[src/rtl/pri_arb_pkg.sv]
// ============================================================================
// Module      : pri_arb_pkg
// Description : Shared constants, state encoding and the 8-bit encoder helper
//               for the 32-input priority / round-robin arbiter.
// Revision    : 1.0 - initial release
// ============================================================================
`default_nettype none

package pri_arb_pkg;

    localparam int N_REQ  = 32;
    localparam int ID_W   = 5;
    localparam int HOLD_W = 8;

    typedef enum logic [0:0] {
        IDLE  = 1'b0,
        GRANT = 1'b1
    } state_e;

    // Highest set bit of an 8-bit vector; returns 0 when the vector is empty.
    function automatic logic [2:0] enc8(input logic [7:0] v);
        logic [2:0] idx;
        idx = 3'd0;
        for (int k = 0; k < 8; k++) begin
            if (v[k]) idx = 3'(k);
        end
        return idx;
    endfunction

endpackage

`default_nettype wire

[src/rtl/pri_find32.sv]
// ============================================================================
// Module      : pri_find32
// Description : Highest-active-index finder for a 32-bit active-high vector,
//               built from four cascaded 8-bit priority encoder stages.
// Revision    : 1.0 - initial release
// ============================================================================
`default_nettype none

module pri_find32
    import pri_arb_pkg::*;
(
    input  logic [N_REQ-1:0] vec_i,
    output logic [ID_W-1:0]  idx_o,
    output logic             found_o
);

    // Chain runs from the low byte upward so a higher stage always overrides.
    logic [4:0]            chain_found;
    logic [ID_W-1:0]       chain_idx [5];

    assign chain_found[0] = 1'b0;
    assign chain_idx[0]   = '0;

    for (genvar s = 0; s < 4; s++) begin : g_stage
        logic [7:0] w_byte;
        logic       w_hit;
        assign w_byte = vec_i[8*s +: 8];
        assign w_hit  = |w_byte;
        assign chain_found[s+1] = w_hit | chain_found[s];
        assign chain_idx[s+1]   = w_hit ? {2'(s), enc8(w_byte)} : chain_idx[s];
    end

    assign idx_o   = chain_idx[4];
    assign found_o = chain_found[4];

endmodule

`default_nettype wire

[src/rtl/pri_arbiter_32.sv]
// ============================================================================
// Module      : pri_arbiter_32
// Description : 32-input arbiter with active-low requests, fixed-priority or
//               round-robin selection, registered one-hot grant and hold limit.
// Revision    : 1.0 - initial release
// ============================================================================
`default_nettype none

module pri_arbiter_32
    import pri_arb_pkg::*;
#(
    parameter int MAX_HOLD = 16
) (
    input  logic             clk,
    input  logic             rst,
    input  logic [N_REQ-1:0] i,
    input  logic             en,
    input  logic             rr,
    output logic [N_REQ-1:0] gnt,
    output logic [ID_W-1:0]  out,
    output logic             gv,
    output logic             gs,
    output logic             eo
);

    state_e              state_q, state_d;
    logic [N_REQ-1:0]    gnt_q, gnt_d;
    logic [ID_W-1:0]     out_q, out_d;
    logic                gv_q, gv_d;
    logic [ID_W-1:0]     ptr_q, ptr_d;
    logic [HOLD_W-1:0]   hold_q, hold_d;

    logic [N_REQ-1:0]    w_req;
    logic [N_REQ-1:0]    w_below_mask;
    logic [ID_W-1:0]     w_idx_full, w_idx_below, w_winner;
    logic                w_found_full, w_found_below;
    logic                w_hold_hit;
    logic                w_release;

    assign w_req        = ~i;
    // Bits strictly below ptr; ptr=0 gives an empty mask.
    assign w_below_mask = (N_REQ'(1) << ptr_q) - N_REQ'(1);

    pri_find32 u_find_full (
        .vec_i   (w_req),
        .idx_o   (w_idx_full),
        .found_o (w_found_full)
    );

    pri_find32 u_find_below (
        .vec_i   (w_req & w_below_mask),
        .idx_o   (w_idx_below),
        .found_o (w_found_below)
    );

    assign w_winner   = (rr && w_found_below) ? w_idx_below : w_idx_full;
    // Count after this cycle's increment reaching the limit ends the grant.
    assign w_hold_hit = (MAX_HOLD != 0) &&
                        (({1'b0, hold_q} + 9'd1) >= 9'(MAX_HOLD));
    assign w_release  = i[out_q] | en | w_hold_hit;

    always_comb begin
        state_d = state_q;
        gnt_d   = gnt_q;
        out_d   = out_q;
        gv_d    = gv_q;
        ptr_d   = ptr_q;
        hold_d  = hold_q;
        case (state_q)
            IDLE: begin
                if (!en && w_found_full) begin
                    state_d = GRANT;
                    gnt_d   = N_REQ'(1) << w_winner;
                    out_d   = w_winner;
                    gv_d    = 1'b1;
                    ptr_d   = w_winner;
                    hold_d  = '0;
                end
            end
            GRANT: begin
                if (w_release) begin
                    state_d = IDLE;
                    gnt_d   = '0;
                    gv_d    = 1'b0;
                end else if (hold_q != {HOLD_W{1'b1}}) begin
                    hold_d  = hold_q + HOLD_W'(1);
                end
            end
            default: begin
                state_d = IDLE;
                gnt_d   = '0;
                gv_d    = 1'b0;
            end
        endcase
    end

    always_ff @(posedge clk) begin
        if (rst) begin
            state_q <= IDLE;
            gnt_q   <= '0;
            out_q   <= '0;
            gv_q    <= 1'b0;
            ptr_q   <= '0;
            hold_q  <= '0;
        end else begin
            state_q <= state_d;
            gnt_q   <= gnt_d;
            out_q   <= out_d;
            gv_q    <= gv_d;
            ptr_q   <= ptr_d;
            hold_q  <= hold_d;
        end
    end

    assign gnt = gnt_q;
    assign out = out_q;
    assign gv  = gv_q;
    assign gs  = ~(~en & ~(&i));
    assign eo  = ~(~en & (&i));

endmodule

`default_nettype wire

[config.mk]
export PLATFORM = ihp-sg13g2
export DESIGN_NAME = pri_arbiter_32
export DESIGN_NICKNAME = d
export VERILOG_FILES = /design/src/rtl/pri_arb_pkg.sv /design/src/rtl/pri_find32.sv /design/src/rtl/pri_arbiter_32.sv
export SDC_FILE = /design/constraint.sdc
export NUM_CORES = 1
export LEC_CHECK = 0
export BUFFER_PORTS_ARGS = -buffer_cell sg13g2_buf_2
export CAP_MARGIN = 10
export CORE_MARGIN = 20
export CORE_UTILIZATION = 28
export CTS_BUF_LIST = sg13g2_buf_16
export DETAILED_ROUTE_END_ITERATION = 8
export MAX_ROUTING_LAYER = Metal4
export PLACE_DENSITY = 0.5
export RECOVER_POWER = 25
export SLEW_MARGIN = 20
export SYNTH_ARGS = -nofsm -noshare
export SYNTH_HDL_FRONTEND = slang
export SYNTH_SLANG_ARGS = --single-unit
[constraint.sdc]
create_clock -name clk -period 2.3 [get_ports clk]
set_input_delay 0.345 -clock clk [delete_from_list [all_inputs] [get_ports clk]]
set_output_delay 0.345 -clock clk [all_outputs]
set_load 0.01 [all_outputs]
[ihp-sg13g2_excerpts/config.mk]
# Some lines of ihp-sg13g2/config.mk
# The design's config.mk overrides what is set with ?=.
export DONT_USE_CELLS += \
sg13g2_lgcp_1 \
sg13g2_sighold \
sg13g2_slgcp_1 \
sg13g2_dfrbp_2
export MIN_ROUTING_LAYER    ?= Metal2
export MAX_ROUTING_LAYER    ?= Metal5
[ihp-sg13g2_excerpts/tech.lef]
# Some lines of ihp-sg13g2/lef/sg13g2_tech.lef
LAYER Metal2
  TYPE ROUTING ;
  DIRECTION VERTICAL ;
  PITCH 0.48 ;
  WIDTH 0.20 ;
END Metal2
LAYER Metal3
  TYPE ROUTING ;
  DIRECTION HORIZONTAL ;
  PITCH 0.42 ;
  WIDTH 0.20 ;
END Metal3
LAYER Metal4
  TYPE ROUTING ;
  DIRECTION VERTICAL ;
  PITCH 0.48 ;
  WIDTH 0.20 ;
END Metal4
LAYER Metal5
  TYPE ROUTING ;
  DIRECTION HORIZONTAL ;
  PITCH 0.42 ;
  WIDTH 0.20 ;
END Metal5
# Some lines of ihp-sg13g2/lef/sg13g2_stdcell.lef
SITE CoreSite
  CLASS CORE ;
  SIZE 0.48 BY 3.78 ;
END CoreSite
[ihp-sg13g2_excerpts/setRC.tcl]
# Some lines of ihp-sg13g2/setRC.tcl
# Resistance in kohm and capacitance in pF, per um of wire. Final timing uses extracted values instead.
set_layer_rc -layer Metal2 -resistance 2.53519E-03 -capacitance 1.69121E-04
set_layer_rc -layer Metal3 -resistance 1.54329E-03 -capacitance 1.82832E-04
set_layer_rc -layer Metal4 -resistance 6.31424E-04 -capacitance 1.66454E-04
set_layer_rc -layer Metal5 -resistance 6.84051E-04 -capacitance 8.57431E-05
set_wire_rc -signal -resistance 2.07259E-03 -capacitance 1.73072E-04
set_wire_rc -clock -resistance 2.48603E-03 -capacitance 1.44812E-04
[ihp-sg13g2_excerpts/cells.lib]
/* An excerpt, not the whole library; the values are those that the flow read. Cells: for some kinds
   of gate, the type with the most instances after synthesis of the first run. Some cells of the
   worst setup path after synthesis of the first run are included. Some of that path's arcs have
   their delay table, with only the index points near the path's slews and loads. Of an arc's
   conditions, only those that set its delay on the path are kept. Further tables are examples, with
   their first few index points only. Everything else is left out. */
/* ihp-sg13g2/lib/sg13g2_stdcell_typ_1p20V_25C.lib */
library (sg13g2_stdcell_typ_1p20V_25C) {
  delay_model : table_lookup;
  capacitive_load_unit (1,pf);
  leakage_power_unit : "1pW";
  time_unit : "1ns";
  voltage_unit : "1V";
  nom_temperature : 25;
  nom_voltage : 1.2;
  operating_conditions (sg13g2_stdcell_typ_1p20V_25C) {
    process : 1;
    temperature : 25;
    voltage : 1.2;
  }
  lu_table_template (TIMING_DELAY_7x7ds1) {
    variable_1 : input_net_transition;
    variable_2 : total_output_net_capacitance;
  }
  power_lut_template (passive_POWER_7x1ds1) {
    variable_1 : input_transition_time;
  }
  cell (sg13g2_a21oi_1) {
    area : 9.072;
    cell_leakage_power : 114.477;
    pin (Y) {
      direction : "output";
      function : "!((A1*A2)+B1)";
      max_capacitance : 0.3;
    }
    pin (A1) {
      direction : "input";
      capacitance : 0.00301392;
      rise_capacitance : 0.00298592;
      fall_capacitance : 0.00304192;
    }
    pin (A2) {
      direction : "input";
      capacitance : 0.00304949;
      rise_capacitance : 0.00309582;
      fall_capacitance : 0.00300316;
    }
    pin (B1) {
      direction : "input";
      capacitance : 0.00287829;
      rise_capacitance : 0.0029488;
      fall_capacitance : 0.00280779;
    }
  }
  cell (sg13g2_buf_4) {
    area : 14.5152;
    pin (X) {
      direction : "output";
      function : "A";
      max_capacitance : 1.2;
      timing () {
        related_pin : "A";
        timing_sense : positive_unate;
        timing_type : combinational;
        cell_rise (TIMING_DELAY_7x7ds1) {
          index_1 ("0.0186, 0.0966, 0.174");
          index_2 ("0.001, 0.0936");
          values ( \
            "0.0708627, 0.146472", \
            "0.112562, 0.189354", \
            "0.142069, 0.221334" \
          );
        }
      }
    }
    pin (A) {
      direction : "input";
      capacitance : 0.00370215;
      rise_capacitance : 0.0038592;
      fall_capacitance : 0.00354511;
    }
  }
  cell (sg13g2_dfrbpq_1) {
    area : 48.9888;
    cell_leakage_power : 510.516;
    pin (Q) {
      direction : "output";
      function : "IQ";
      max_capacitance : 0.3;
      timing () {
        related_pin : "CLK";
        timing_sense : non_unate;
        timing_type : rising_edge;
        cell_rise (TIMING_DELAY_7x7ds1) {
          index_1 ("0.0186, 0.0966");
          index_2 ("0.001, 0.0234, 0.039");
          values ( \
            "0.156312, 0.221556, 0.264872", \
            "0.193883, 0.259702, 0.303134" \
          );
        }
      }
    }
    pin (CLK) {
      direction : "input";
      capacitance : 0.00276968;
      rise_capacitance : 0.00296935;
      fall_capacitance : 0.00253673;
      internal_power () {
        rise_power (passive_POWER_7x1ds1) {
          index_1 ("0.0186, 0.0966, 0.174");
          values ( \
            "0.0110468, 0.0106605, 0.0106869" \
          );
        }
      }
    }
    pin (D) {
      direction : "input";
      capacitance : 0.00141962;
      rise_capacitance : 0.00140953;
      fall_capacitance : 0.00142972;
    }
    pin (RESET_B) {
      direction : "input";
      capacitance : 0.00508666;
      rise_capacitance : 0.00509659;
      fall_capacitance : 0.00507838;
    }
    ff (IQ,IQN) {
      clear : "RESET_B'";
      clocked_on : "CLK";
      next_state : "D";
    }
  }
  cell (sg13g2_mux2_1) {
    area : 18.144;
    pin (X) {
      direction : "output";
      function : "(!S*A0)+(S*A1)";
      max_capacitance : 0.3;
      timing () {
        related_pin : "A1";
        timing_sense : positive_unate;
        timing_type : combinational;
        cell_fall (TIMING_DELAY_7x7ds1) {
          index_1 ("0.0186, 0.0966");
          index_2 ("0.001, 0.0234");
          values ( \
            "0.0969935, 0.171768", \
            "0.128675, 0.204437" \
          );
        }
      }
    }
    pin (A0) {
      direction : "input";
      capacitance : 0.00278055;
      rise_capacitance : 0.00282301;
      fall_capacitance : 0.00273808;
    }
    pin (A1) {
      direction : "input";
      capacitance : 0.00288461;
      rise_capacitance : 0.0029269;
      fall_capacitance : 0.00284232;
    }
    pin (S) {
      direction : "input";
      capacitance : 0.00505031;
      rise_capacitance : 0.00509659;
      fall_capacitance : 0.00500403;
    }
  }
  cell (sg13g2_nand2_1) {
    area : 7.2576;
    cell_leakage_power : 81.2456;
    pin (Y) {
      direction : "output";
      function : "!(A*B)";
      max_capacitance : 0.3;
      timing () {
        related_pin : "B";
        timing_sense : negative_unate;
        timing_type : combinational;
        cell_fall (TIMING_DELAY_7x7ds1) {
          index_1 ("0.0966, 0.174");
          index_2 ("0.001, 0.0234");
          values ( \
            "0.0596944, 0.16506", \
            "0.0739712, 0.196359" \
          );
        }
      }
    }
    pin (A) {
      direction : "input";
      capacitance : 0.00288593;
      rise_capacitance : 0.00292764;
      fall_capacitance : 0.00284422;
    }
    pin (B) {
      direction : "input";
      capacitance : 0.00297812;
      rise_capacitance : 0.00309603;
      fall_capacitance : 0.0028602;
    }
  }
  cell (sg13g2_nor2_1) {
    area : 7.2576;
    cell_leakage_power : 82.9235;
    pin (Y) {
      direction : "output";
      function : "!(A+B)";
      max_capacitance : 0.3;
    }
    pin (A) {
      direction : "input";
      capacitance : 0.00304068;
      rise_capacitance : 0.00301218;
      fall_capacitance : 0.00306918;
    }
    pin (B) {
      direction : "input";
      capacitance : 0.00291906;
      rise_capacitance : 0.00299277;
      fall_capacitance : 0.00284534;
    }
  }
  cell (sg13g2_o21ai_1) {
    area : 9.072;
    cell_leakage_power : 126.64;
    pin (Y) {
      direction : "output";
      function : "!((A1+A2)*B1)";
      max_capacitance : 0.3;
      timing () {
        related_pin : "B1";
        timing_sense : negative_unate;
        timing_type : combinational;
        when : "(!A1 * A2)";
        cell_rise (TIMING_DELAY_7x7ds1) {
          index_1 ("0.0186, 0.0966");
          index_2 ("0.001, 0.0234");
          values ( \
            "0.0262113, 0.103863", \
            "0.049992, 0.147256" \
          );
        }
      }
    }
    pin (A1) {
      direction : "input";
      capacitance : 0.00337155;
      rise_capacitance : 0.00346418;
      fall_capacitance : 0.00327892;
    }
    pin (A2) {
      direction : "input";
      capacitance : 0.0033406;
      rise_capacitance : 0.00352754;
      fall_capacitance : 0.00315366;
    }
    pin (B1) {
      direction : "input";
      capacitance : 0.00320963;
      rise_capacitance : 0.00329962;
      fall_capacitance : 0.00311964;
    }
  }
}
# Cells and area after synthesis of the first run, for the excerpt's cell types
synth_cell_usage:
  columns: ["lib_cell", "n", "area_um2"]
  rows:
  - ["o21ai_1", 67, 607.8]
  - ["nand2_1", 61, 442.7]
  - ["dfrbpq_1", 47, 2302.5]
  - ["a21oi_1", 30, 272.2]
  - ["nor2_1", 29, 210.5]
  - ["buf_4", 9, 130.6]
  - ["mux2_1", 3, 54.4]
  - ["types not in the excerpt (29)", 208, 2410.9]
  - ["all cells", 454, 6431.6]

# Slew, load and delay along the worst setup path after synthesis of the first run
# OpenSTA, ideal clock, no wires.
synth_path_start:
  kind: "reg-to-reg"
  launch_clk_at_ns: 0.0000
synth_arcs:
  columns: ["lib_cell", "pins", "edge_in_out", "in_slew_ns", "load_cap_pF", "cell_delay_ns"]
  rows:
  - ["dfrbpq_1", "CLK to Q", "rise to rise", 0.0000, 0.0139, 0.1847]
  - ["buf_4", "A to X", "rise to rise", 0.0665, 0.0207, 0.1127]
  - ["buf_4", "A to X", "rise to rise", 0.0396, 0.0369, 0.1115]
  - ["buf_4", "A to X", "rise to rise", 0.0538, 0.0731, 0.1490]
  - ["mux4_1", "S0 to X", "rise to fall", 0.0880, 0.0028, 0.2366]
  - ["mux4_1", "A3 to X", "fall to fall", 0.0380, 0.0028, 0.1859]
  - ["mux2_1", "A1 to X", "fall to fall", 0.0383, 0.0083, 0.1294]
  - ["nor2_2", "B to Y", "fall to rise", 0.0504, 0.0212, 0.1058]
  - ["nor2_1", "A to Y", "rise to fall", 0.1136, 0.0055, 0.0699]
  - ["nor2_2", "B to Y", "fall to rise", 0.0456, 0.0131, 0.0774]
  - ["buf_1", "A to X", "rise to rise", 0.0762, 0.0310, 0.1615]
  - ["nand2_1", "B to Y", "rise to fall", 0.1344, 0.0031, 0.0774]
  - ["o21ai_1", "B1 to Y", "fall to rise", 0.0439, 0.0014, 0.0355]
synth_path_end:
  arrival_time_ns: 1.6373
  t_required_ns: 2.1680
  setup_slack_ns: 0.5307

==> results.md, run 1 <==
- Metal3 Routed Length: 7.722 mm
- Most frequent cells in the layout: o21ai_1 (67), buf_2 (62), nand2_1 (61), dfrbpq_1 (47), tiehi (47)
- Pint: 1923 uW
- # H-tree levels: 3
- N_diodes: 0
- Drt pass-1 iters: 6
- Ys Warns: 1
- Critical Path, Cell by Cell: buf_2, buf_2, mux4_1, mux4_1, mux2_1, nor2_2, nor2_1, nor2_2, buf_1, nand2_1, o21ai_1
- Post-Syn Area per Cell: 14.17 um^2
- Largest net degree at the start of global routing: 9
- Gate Count Post-Synth: 454
- Gr busiest metal: Metal2
- Worst Skew: 4.705 ps
- Switching portion of total power: 22.82%
- Initial DRC count: 215
- Via count: 3587
- Starting Density: 28.86%
- Setup violators final: 0
- Max-fanout violation count: 0
- Placed Instances: 572
- Proportion of layout cells with a drive suffix above 1: 15.24%
- Hold-fix buffers, CTS: 0
- Main flop type after synthesis: dfrbpq_1
- Sequential-to-total area share from yosys stat: 35.80%
- Hold Crit Class: reg2reg
- Congestion Overflow GR: 0
- Slew Viols, Final: 0
- Worst EP required: 2330 ps
- Cell Area, Synth: 6432 um^2
- Synth Register Bits: 47
- Metal4 Use GR: 0%
- Power, Total: 2493 uW
- Crit path kind: reg2reg
- Hold Startpoint: hold_q[7]$_SDFFE_PP0P_
- Outcome: completed
- Worst path arrival time: 2120 ps
- Max_slew headroom: 84.32%
- CP max FO: 8
- Wire length on Metal2: 8.079 mm
- Static Leak: 0.9375 uW
- DIE AREA: 36700 um^2
- Root Driver: buf_16
- Final Hold Viols: 0
- Rows: 39
- Core footprint: 22290 um^2
- Clock sink count: 47
- Worst-case clock buffer depth: 2
- Proportion of power drawn by the clock network: 32.6%
- Die H: 191.6 um
- Initial antenna violation count: 0
- Crit Reg-Reg Startpoint: ptr_q[0]$_SDFFE_PP0P_
- Post-layout util: 34.54%
- Pre-CTS setup slack: 100.0 ps
- Actual slew at the worst max-slew pin: 393.1 ps
- Global Route Metal3 Usage: 9.966%
- CTS tree: done
- Layout Nets: 621
- Final wirelength: 16.13 mm
- Crit path launch type: register
- Most common cell after layout, fill and taps aside: o21ai_1
- Fin crit share: 91.16%
- Final Critical Period: 2097 ps
- Total GRT Usage: 8.208%
- GPL Wtd Cong: 0.6253
- Wirelength per Cell: 27.62 um
- FMAX: 0.4770 GHz
- Metal4 wire len: 329 um
- Slowest-stage cell, CP: mux4_1
- Post-DP HPWL: 13.26 mm
- Num CTS Buffers: 9
- Die W: 191.6 um
- Wire length of the first global-routing pass: 24.83 mm
- Final cell count without fillers: 584
- Worst-Skew Late Latency: 160 ps
- RSZ-0062 raised after global routing: true
- # IOs: 76
- Sequential share of power: 46.5%
- Number of global-route vias before repair: 3694
- Comb pwr share: 21.0%
- Max incr delay on CP: 270 ps
- Clock-pin slew on the worst setup and hold paths: 20 ps
- Distinct cell type count after synthesis: 36
- Final ANT Viol Nets: 0
- Cell Pwr Density: 323.8 nW/um^2
- Max Cap Violations: 0
- Port buffer count: 75
- Fill cells: 1520
- DRC: 0
- Tap Count: 0
- Area Growth Syn to Fin: 19.69%
- Grt Metal2 use: 14.14%
- CP endpoint kind: register
- Final WS setup: 203.4 ps
- NetSw: 568.9 uW
- Drt via density: 6.142
- Max VDD drop: 0.003492 V
- Critical Path Source: ptr_q[0]$_SDFFE_PP0P_
## through the flow
| step | TNS (ps) | hold WS, ps | area (um^2) |
|---|---|---|---|
| 2_1_floorplan | 0 | 254.1 | 6766 |
| 3_3_place_gp | 0 | 264.7 | 7281 |
| 3_5_place_dp | 0 | 266.3 | 7281 |
| 4_1_cts | 0 | 274.5 | 7695 |
| 5_1_grt | -17.15 | 291.5 | 7699 |
| 6_report | 0 | 269.7 | 7699 |
## routing by layer
| layer | vias to the layer above | share of wire [%] |
|---|---|---|
| Metal4 | 0 | 2.0 |
| Metal5 | - | 0 |
| Metal1 | 1853 | - |
| Metal3 | 64 | 48 |
| Metal2 | 1670 | 50 |
## synth_stat cells (all sizes together) (6+ instances only)
library cell / count / area (um^2)
o21ai: 67 / 607.8
nand3b: 9 / 114.3
buf: 37 / 457.2
and2: 14 / 127.0
nor3: 15 / 150.6
a21o: 14 / 181.4
nand2: 62 / 453.6
nand4: 13 / 141.5
a221oi: 7 / 101.6
nand2b: 19 / 177.8
nor2: 33 / 254.0
mux4: 10 / 381.0
nor4: 6 / 76.20
a22oi: 12 / 130.2
nand3: 11 / 99.79
dfrbpq: 47 / 2302
nor2b: 9 / 81.65
a21oi: 31 / 286.7
inv: 24 / 130.6
## kinds of logic (layout without fill, tap and decap cells)
family | after synthesis | in the layout | synth area share, %
muxes | 13 | 13 | 6.771
other | 1 | 47 | 0.1128
and+or+nand+nor | 201 | 201 | 27.84
AOI/OAI and AO/OA | 131 | 131 | 20.33
DFF | 47 | 47 | 35.80
buffers and inverters | 61 | 145 | 9.140
## worst paths after layout
| check | cells past startpoint | slack (ps) | to |
|---|---|---|---|
| setup / recovery | 11 | 200 | gnt[10]$_SDFFE_PP0P_ |
| hold reg to reg | 1 | 270 | hold_q[7]$_SDFFE_PP0P_ |
| hold / removal | 1 | 270 | hold_q[7]$_SDFFE_PP0P_ |
| setup reg to reg | 11 | 200 | gnt[10]$_SDFFE_PP0P_ |
## power groups by stage
stage / sequential [uW] / combinational [uW] / clock, uW
after floorplan: 1160 / 395 / 0
final: 1160 / 522 / 812
after global placement: 1170 / 518 / 0
after global routing: 1160 / 576 / 851
after detailed placement: 1170 / 516 / 0
after CTS: 1160 / 519 / 823
## sequential cells by signal, summed over array words and instances, names as in the netlist
register	flops
state_q	1
gnt	32
gv	1
hold_q	8
ptr_q	5
## critical path, delay by kind of cell, from the launching register on
family / cells / cell delay, ps
AOI/OAI and AO/OA: 1 / 40
and+or+nand+nor: 4 / 470
muxes: 3 / 650
buffers and inverters: 3 / 570
DFF: 1 / 230
## timing repair
item,in CTS,in global routing
setup buffers,0,2
gates resized for setup,0,2
endpoints found under the setup margin,0,19
## final cells by class
| class | instances | area, um^2 | share of cell area (%) |
|---|---|---|---|
| Clock buffer | 9 | 408.2 | 5.303 |
| Clock inverter | 1 | 5.443 | 0.07070 |
| Inverter | 24 | 130.6 | 1.697 |
| Multi-Input combinational cell | 345 | 3545 | 46.05 |
| Sequential cell | 47 | 2302 | 29.91 |
| Tie cell | 47 | 341.1 | 4.431 |
| Timing Repair Buffer | 111 | 965.3 | 12.54 |
No activity file was read; power rests on OpenSTA's default activity.
==> run 2: changes to the inputs <==
- SYNTH_HIERARCHICAL: unset -> 1
==> run 2 against run 1 <==
Effect of this change: design area is 17% higher; total power fell by 2.9%; routed wire length is 20% higher; synthesized cell count increased by 21%; first-iteration DRC count is 8.8% lower; worst setup slack got worse by 89 ps; critical endpoint is now gnt[0]$_SDFFE_PP0P_.
==> results.md, run 2 <==
- Outcome: completed
- Distinct cell type count after synthesis: 31
- CP endpoint kind: register
- Worst-case clock buffer depth: 2
- Ys Warns: 5
- DIE AREA: 41010 um^2
- Setup violators final: 0
- Port buffer count: 75
- CP max FO: 8
- Hold-fix buffers, CTS: 0
- Metal4 wire len: 430 um
- Slew Viols, Final: 0
- Drt via density: 5.874
- Synth Register Bits: 47
- Max Cap Violations: 0
- Clock-pin slew on the worst setup and hold paths: 20 ps
- Starting Density: 28.71%
- # H-tree levels: 3
- Final Critical Period: 2185 ps
- Wire length on Metal2: 10.02 mm
- Layout Nets: 749
- Max reg flops: 32
- Crit path kind: reg2reg
- Cell Pwr Density: 267.8 nW/um^2
- Wire length of the first global-routing pass: 29.38 mm
- Clock sink count: 47
- Root Driver: buf_16
- Top-area cell type share of the netlist area: 31.14%
- Die H: 202.5 um
- Worst EP required: 2340 ps
- Total GRT Usage: 8.545%
- Worst hold stages: 2
- Tap Count: 0
- Ranking of synthesized cells by area: dfrbpq_1 (31%), mux2_1 (9.6%), a21oi_1 (6.5%)
- Sequential-to-total area share from yosys stat: 31.14%
- GPL Wtd Cong: 0.6668
- FMAX: 0.4576 GHz
- Largest net degree at the start of global routing: 9
- Actual slew at the worst max-slew pin: 323.5 ps
- Area Growth Syn to Fin: 22.21%
- Worst Skew: 6.978 ps
- N_diodes: 0
- Final ANT Viol Nets: 0
- Rows: 42
- Wirelength per Cell: 27.09 um
- Final Hold Viols: 0
- Area of placed instances: 8450 um^2
- Via count: 4182
- Count leader, synth: inv_1
- Initial DRC count: 196
- Fill cells: 1767
- Static Leak: 1.069 uW
- Cell Area, Synth: 7394 um^2
- Crit path launch type: register
- Main flop type after synthesis: dfrbpq_1
- Final wirelength: 19.29 mm
- Core footprint: 25760 um^2
- Drt pass-1 iters: 4
- Max_slew headroom: 87.10%
- Congestion Overflow GR: 0
- Accumulated negative setup slack: 0 ps
- Post-DP HPWL: 15.85 mm
- CTS tree: done
- Post-Syn Area per Cell: 13.42 um^2
- Gate Count Post-Synth: 551
- Number of global-route vias before repair: 4354
- Power, Total: 2420 uW
- Design Area, Final: 9036 um^2
- Die W: 202.5 um
- Top cell type by total area after synthesis: dfrbpq_1
- Num CTS Buffers: 9
- Post-layout util: 35.08%
- Post-synth top cells: inv_1 (57), a21oi_1 (53), dfrbpq_1 (47)
- Initial antenna violation count: 0
- DRC: 0
- Hold Crit Class: reg2reg
- Worst path arrival time: 2230 ps
- Max VDD drop: 0.005124 V
- Metal3 Routed Length: 8.838 mm
- RSZ-0062 raised after global routing: true
- Fin crit share: 95.02%
- Worst-Skew Late Latency: 160 ps
- # IOs: 76
- Max-fanout violation count: 0
- Proportion of layout cells with a drive suffix above 1: 16.57%
- Most frequent cells in the layout: buf_2 (65), buf_1 (65), inv_1 (57), a21oi_1 (49)
- Reg2Reg Depth: 15
-- run 2: where the power goes --
part | switching, uW | internal (uW) | total [uW]
registers | 11.4 | 1130 | 1140
logic | 265 | 195 | 459
clock network | 248 | 569 | 819
-- run 2: cell families (layout without fill, tap and decap cells) --
kind of cell           after synthesis  count (layout)  share of synthesized area (%)
AND/OR/NAND/NOR                    276             276                          35.88
flip-flops                          47              47                          31.14
other                                2              50                         0.1963
buffers and inverters               91             204                          9.252
multiplexers                        44              44                          12.15
AO/OA/AOI/OAI                       91              91                          11.39
-- run 2: per-stage QoR --
step           setup slack (ps)  instances  hold slack, ps
3_5_place_dp             -2.701        691           273.3
3_3_place_gp              39.16        691           268.7
2_1_floorplan             57.84        599           257.2
4_1_cts                   1.175        701           279.8
6_report                  114.6        712           276.1
5_1_grt                  -17.35        712           297.3
-- run 2: critical path, cell delays in order (launching register included) --
cell and delay [ps]:
dfrbpq_1 220, buf_8 110, buf_2 100, nor4_1 170, nor3_1 100, nor4_2 140, and2_2 170, nand2_2 100
or2_1 130, and2_1 140, buf_4 120, nor3_1 90, o21ai_1 160, nor2_2 120, and2_1 130, mux2_1 100
-- run 2: timing repair --
item | 4_1_cts | 5_1_grt
setup buffers | 0 | 11
endpoints found under the setup margin | 2 | 32
pin swaps | 1 | 5
hold endpoints to repair | 0 | 0
gates resized for setup | 1 | 30
cloned | 0 | 0
-- run 2: layout make-up --
type / instances / area (um^2) / share of cell area (%)
clock buffer: 9 / 408.2 / 4.518
inverter: 60 / 333.9 / 3.695
timing repair buffer: 134 / 1129 / 12.49
tie: 50 / 362.9 / 4.016
clock inverter: 1 / 5.443 / 0.06024
sequential: 47 / 2302 / 25.48
multi-input combinational: 411 / 4494 / 49.74
-- run 2: per-layer routing --
metal	vias to the layer above	global-route usage (%)	share of wire, %
Metal4	0	0.05364	2.2
Metal2	1919	14.90	52
Metal1	2185	-	-
Metal3	78	10.19	46
Metal5	-	-	0
-- run 2: path summary, 6_finish.rpt --
kind,from,end,slack (ps)
setup / recovery,ptr_q[1]$_SDFFE_PP0P_,gnt[0]$_SDFFE_PP0P_,110
hold / removal,hold_q[4]$_SDFFE_PP0P_,hold_q[4]$_SDFFE_PP0P_,280
setup reg to reg,ptr_q[1]$_SDFFE_PP0P_,gnt[0]$_SDFFE_PP0P_,110
hold reg to reg,hold_q[4]$_SDFFE_PP0P_,hold_q[4]$_SDFFE_PP0P_,280
==> run 3: changes to the inputs <==
- PLACE_DENSITY: 0.5 -> unset
==> run 3 against run 2 <==
Effect of this change: worst setup slack better by 32 ps; routed wire length down 10%; via count down 2.0%; sequential cell count unchanged; critical endpoint is now gnt[9]$_SDFFE_PP0P_; fmax up 1.5%; register-to-register slack better by 30 ps.
==> results.md, run 3 (synthesis results as in run 2) <==
- Max Cap Violations: 0
- Root Driver: buf_16
- N_diodes: 0
- Global Route Metal3 Usage: 9.764%
- # IOs: 76
- CTS tree: done
- Hold Crit Class: reg2reg
- CP max FO: 8
- FMAX: 0.4643 GHz
- Gr busiest metal: Metal2
- Metal4 Use GR: 0%
- Most frequent cells in the layout: buf_1 (72), buf_2 (62), inv_1 (58), a21oi_1 (52), tiehi (47)
- Max-fanout violation count: 0
- Reg2Reg Depth: 13
- Slowest-stage cell, CP: nor3_1
- Total GRT Usage: 7.796%
- Fin crit share: 93.64%
- Final cell count without fillers: 714
- Worst hold stages: 2
- Die H: 202.5 um
- Clock sink count: 47
- Final Hold Viols: 0
- Most common cell after layout, fill and taps aside: buf_1
- Outcome: completed
- Wire length on Metal2: 8.665 mm
- Clock-pin slew on the worst setup and hold paths: 20 ps
- Drt via density: 5.739
- Cell Pwr Density: 266.6 nW/um^2
- DIE AREA: 41010 um^2
- CP delay by family, top: simple AND/OR/NAND/NOR gates
- Placed Instances: 699
- Hold Startpoint: hold_q[4]$_SDFFE_PP0P_
- Proportion of layout cells with a drive suffix above 1: 14.99%
- Metal4 wire len: 392 um
- CP most frequent cell: buf_1
- Max incr delay on CP: 270 ps
- Crit Reg-Reg Startpoint: ptr_q[3]$_SDFFE_PP0P_
- Congestion Overflow GR: 0
- CP Buf/Inv Count: 3
- Critical Path, Cell by Cell: buf_1, nor2_1, nor3_1, a21oi_1, o21ai_1, nor4_2, o21ai_1, buf_1, nand3b_1, a21oi_1, buf_1, nor2b_1, mux2_1
- Worst reg2reg setup slack: 150 ps
- Worst-case clock buffer depth: 2
- Post-DP HPWL: 14.67 mm
- Core footprint: 25760 um^2
- Crit path launch type: register
- Largest net degree at the start of global routing: 9
- GPL Wtd Cong: 0.6542
- Layout Nets: 751
- RR Endpoint: gnt[9]$_SDFFE_PP0P_
- Design Area, Final: 8996 um^2
- Tap Count: 0
- Area Growth Syn to Fin: 21.67%
- Final ANT Viol Nets: 0
- Max VDD drop: 0.003218 V
- Metal3 Routed Length: 8.305 mm
- Initial DRC count: 197
- Hold EP: hold_q[4]$_SDFFE_PP0P_
- Post-layout util: 34.93%
- Slew Viols, Final: 0
- Setup violators final: 0
- Wire length of the first global-routing pass: 26.86 mm
- Final wirelength: 17.36 mm
- Wirelength per Cell: 24.32 um
- CP endpoint kind: register
- Area of placed instances: 8484 um^2
- Number of global-route vias before repair: 4262
- Actual slew at the worst max-slew pin: 332.7 ps
- Port buffer count: 75
- Die W: 202.5 um
- Via count: 4098
- Worst path arrival time: 2200 ps
- Grt Metal2 use: 13.05%
- # H-tree levels: 3
- Hold-fix buffers, CTS: 0
- Static Leak: 1.078 uW
- Worst-Skew Late Latency: 160 ps
- Drt pass-1 iters: 4
- Rows: 42
- Fill cells: 1739
- Crit path kind: reg2reg
- Worst EP required: 2350 ps
- Max_slew headroom: 86.73%
- Worst Skew: 3.072 ps
- Num CTS Buffers: 9
- Final Critical Period: 2154 ps
- Max reg flops: 32
- Initial antenna violation count: 0
- DRC: 0
- Starting Density: 28.71%
[run 3: cell types whose count changed in the layout (fill, tap and decap cells not counted), moves of 2 or more]
cell     before  now
buf_4         3    1
buf_2        65   62
buf_1        65   72
nor3_1       17   21
nor3_2        7    3
a21oi_2       4    1
a21oi_1      49   52
[run 3: stage by stage]
step / worst slack [ps] / TNS [ps] / hold slack (ps) / power, uW
after floorplan: 57.84 / 0 / 257.2 / 1456
after global routing: -7.920 / -7.920 / 287.1 / 2488
final: 146.2 / 0 / 277.0 / 2398
after global placement: 49.94 / 0 / 271.6 / 1576
after detailed placement: -1.873 / -2.509 / 272.3 / 1576
after CTS: 7.308 / 0 / 278.5 / 2391
[run 3: how the worst max path moves through the flow]
stage,startpoint,to,slack [ps],depth (start not counted)
after CTS,ptr_q[2]$_SDFFE_PP0P_,gnt[16]$_SDFFE_PP0P_,7,13
after detailed placement,ptr_q[2]$_SDFFE_PP0P_,gnt[16]$_SDFFE_PP0P_,-2,13
final,ptr_q[3]$_SDFFE_PP0P_,gnt[9]$_SDFFE_PP0P_,150,13
after floorplan,ptr_q[1]$_SDFFE_PP0P_,gnt[26]$_SDFFE_PP0P_,60,18
after global routing,ptr_q[0]$_SDFFE_PP0P_,gnt[10]$_SDFFE_PP0P_,-8,14
after global placement,ptr_q[2]$_SDFFE_PP0P_,gnt[4]$_SDFFE_PP0P_,50,13
[run 3: power by group]
group | internal, uW | switching (uW)
Clock | 569 | 240
Combinational | 192 | 254
Sequential | 1130 | 12.1
Total | 1890 | 505
[run 3: per-layer routing]
metal / part of all wire, % / vias up
Metal1: - / 2201
Metal2: 50 / 1836
Metal3: 48 / 61
Metal4: 2.3 / 0
Metal5: 0 / -
[run 3: area by class of cell]
type | instances | area [um^2] | share of cell area [%]
clock buffer | 9 | 408.2 | 4.538
inverter | 60 | 332.0 | 3.691
sequential | 47 | 2304 | 25.62
tie | 50 | 362.9 | 4.034
multi-input combinational | 411 | 4460 | 49.58
clock inverter | 1 | 5.443 | 0.06051
timing repair buffer | 136 | 1123 | 12.48
[run 3: worst reg2reg max path, stage by stage, from the launching register on]
cell and delay (ps):
dfrbpq_1 250, buf_1 150, nor2_1 90, nor3_1 270
a21oi_1 90, o21ai_1 190, nor4_2 90, o21ai_1 200
buf_1 130, nand3b_1 90, a21oi_1 110, buf_1 150
nor2b_1 120, mux2_1 100
[run 3: what timing repair did]
item / in CTS / in global routing
endpoints found under the hold margin: 0 / 0
setup endpoints to repair: 1 / 32
gates resized for setup: 0 / 24
cloned: 0 / 0
setup buffers: 0 / 5
pin swaps: 1 / 5
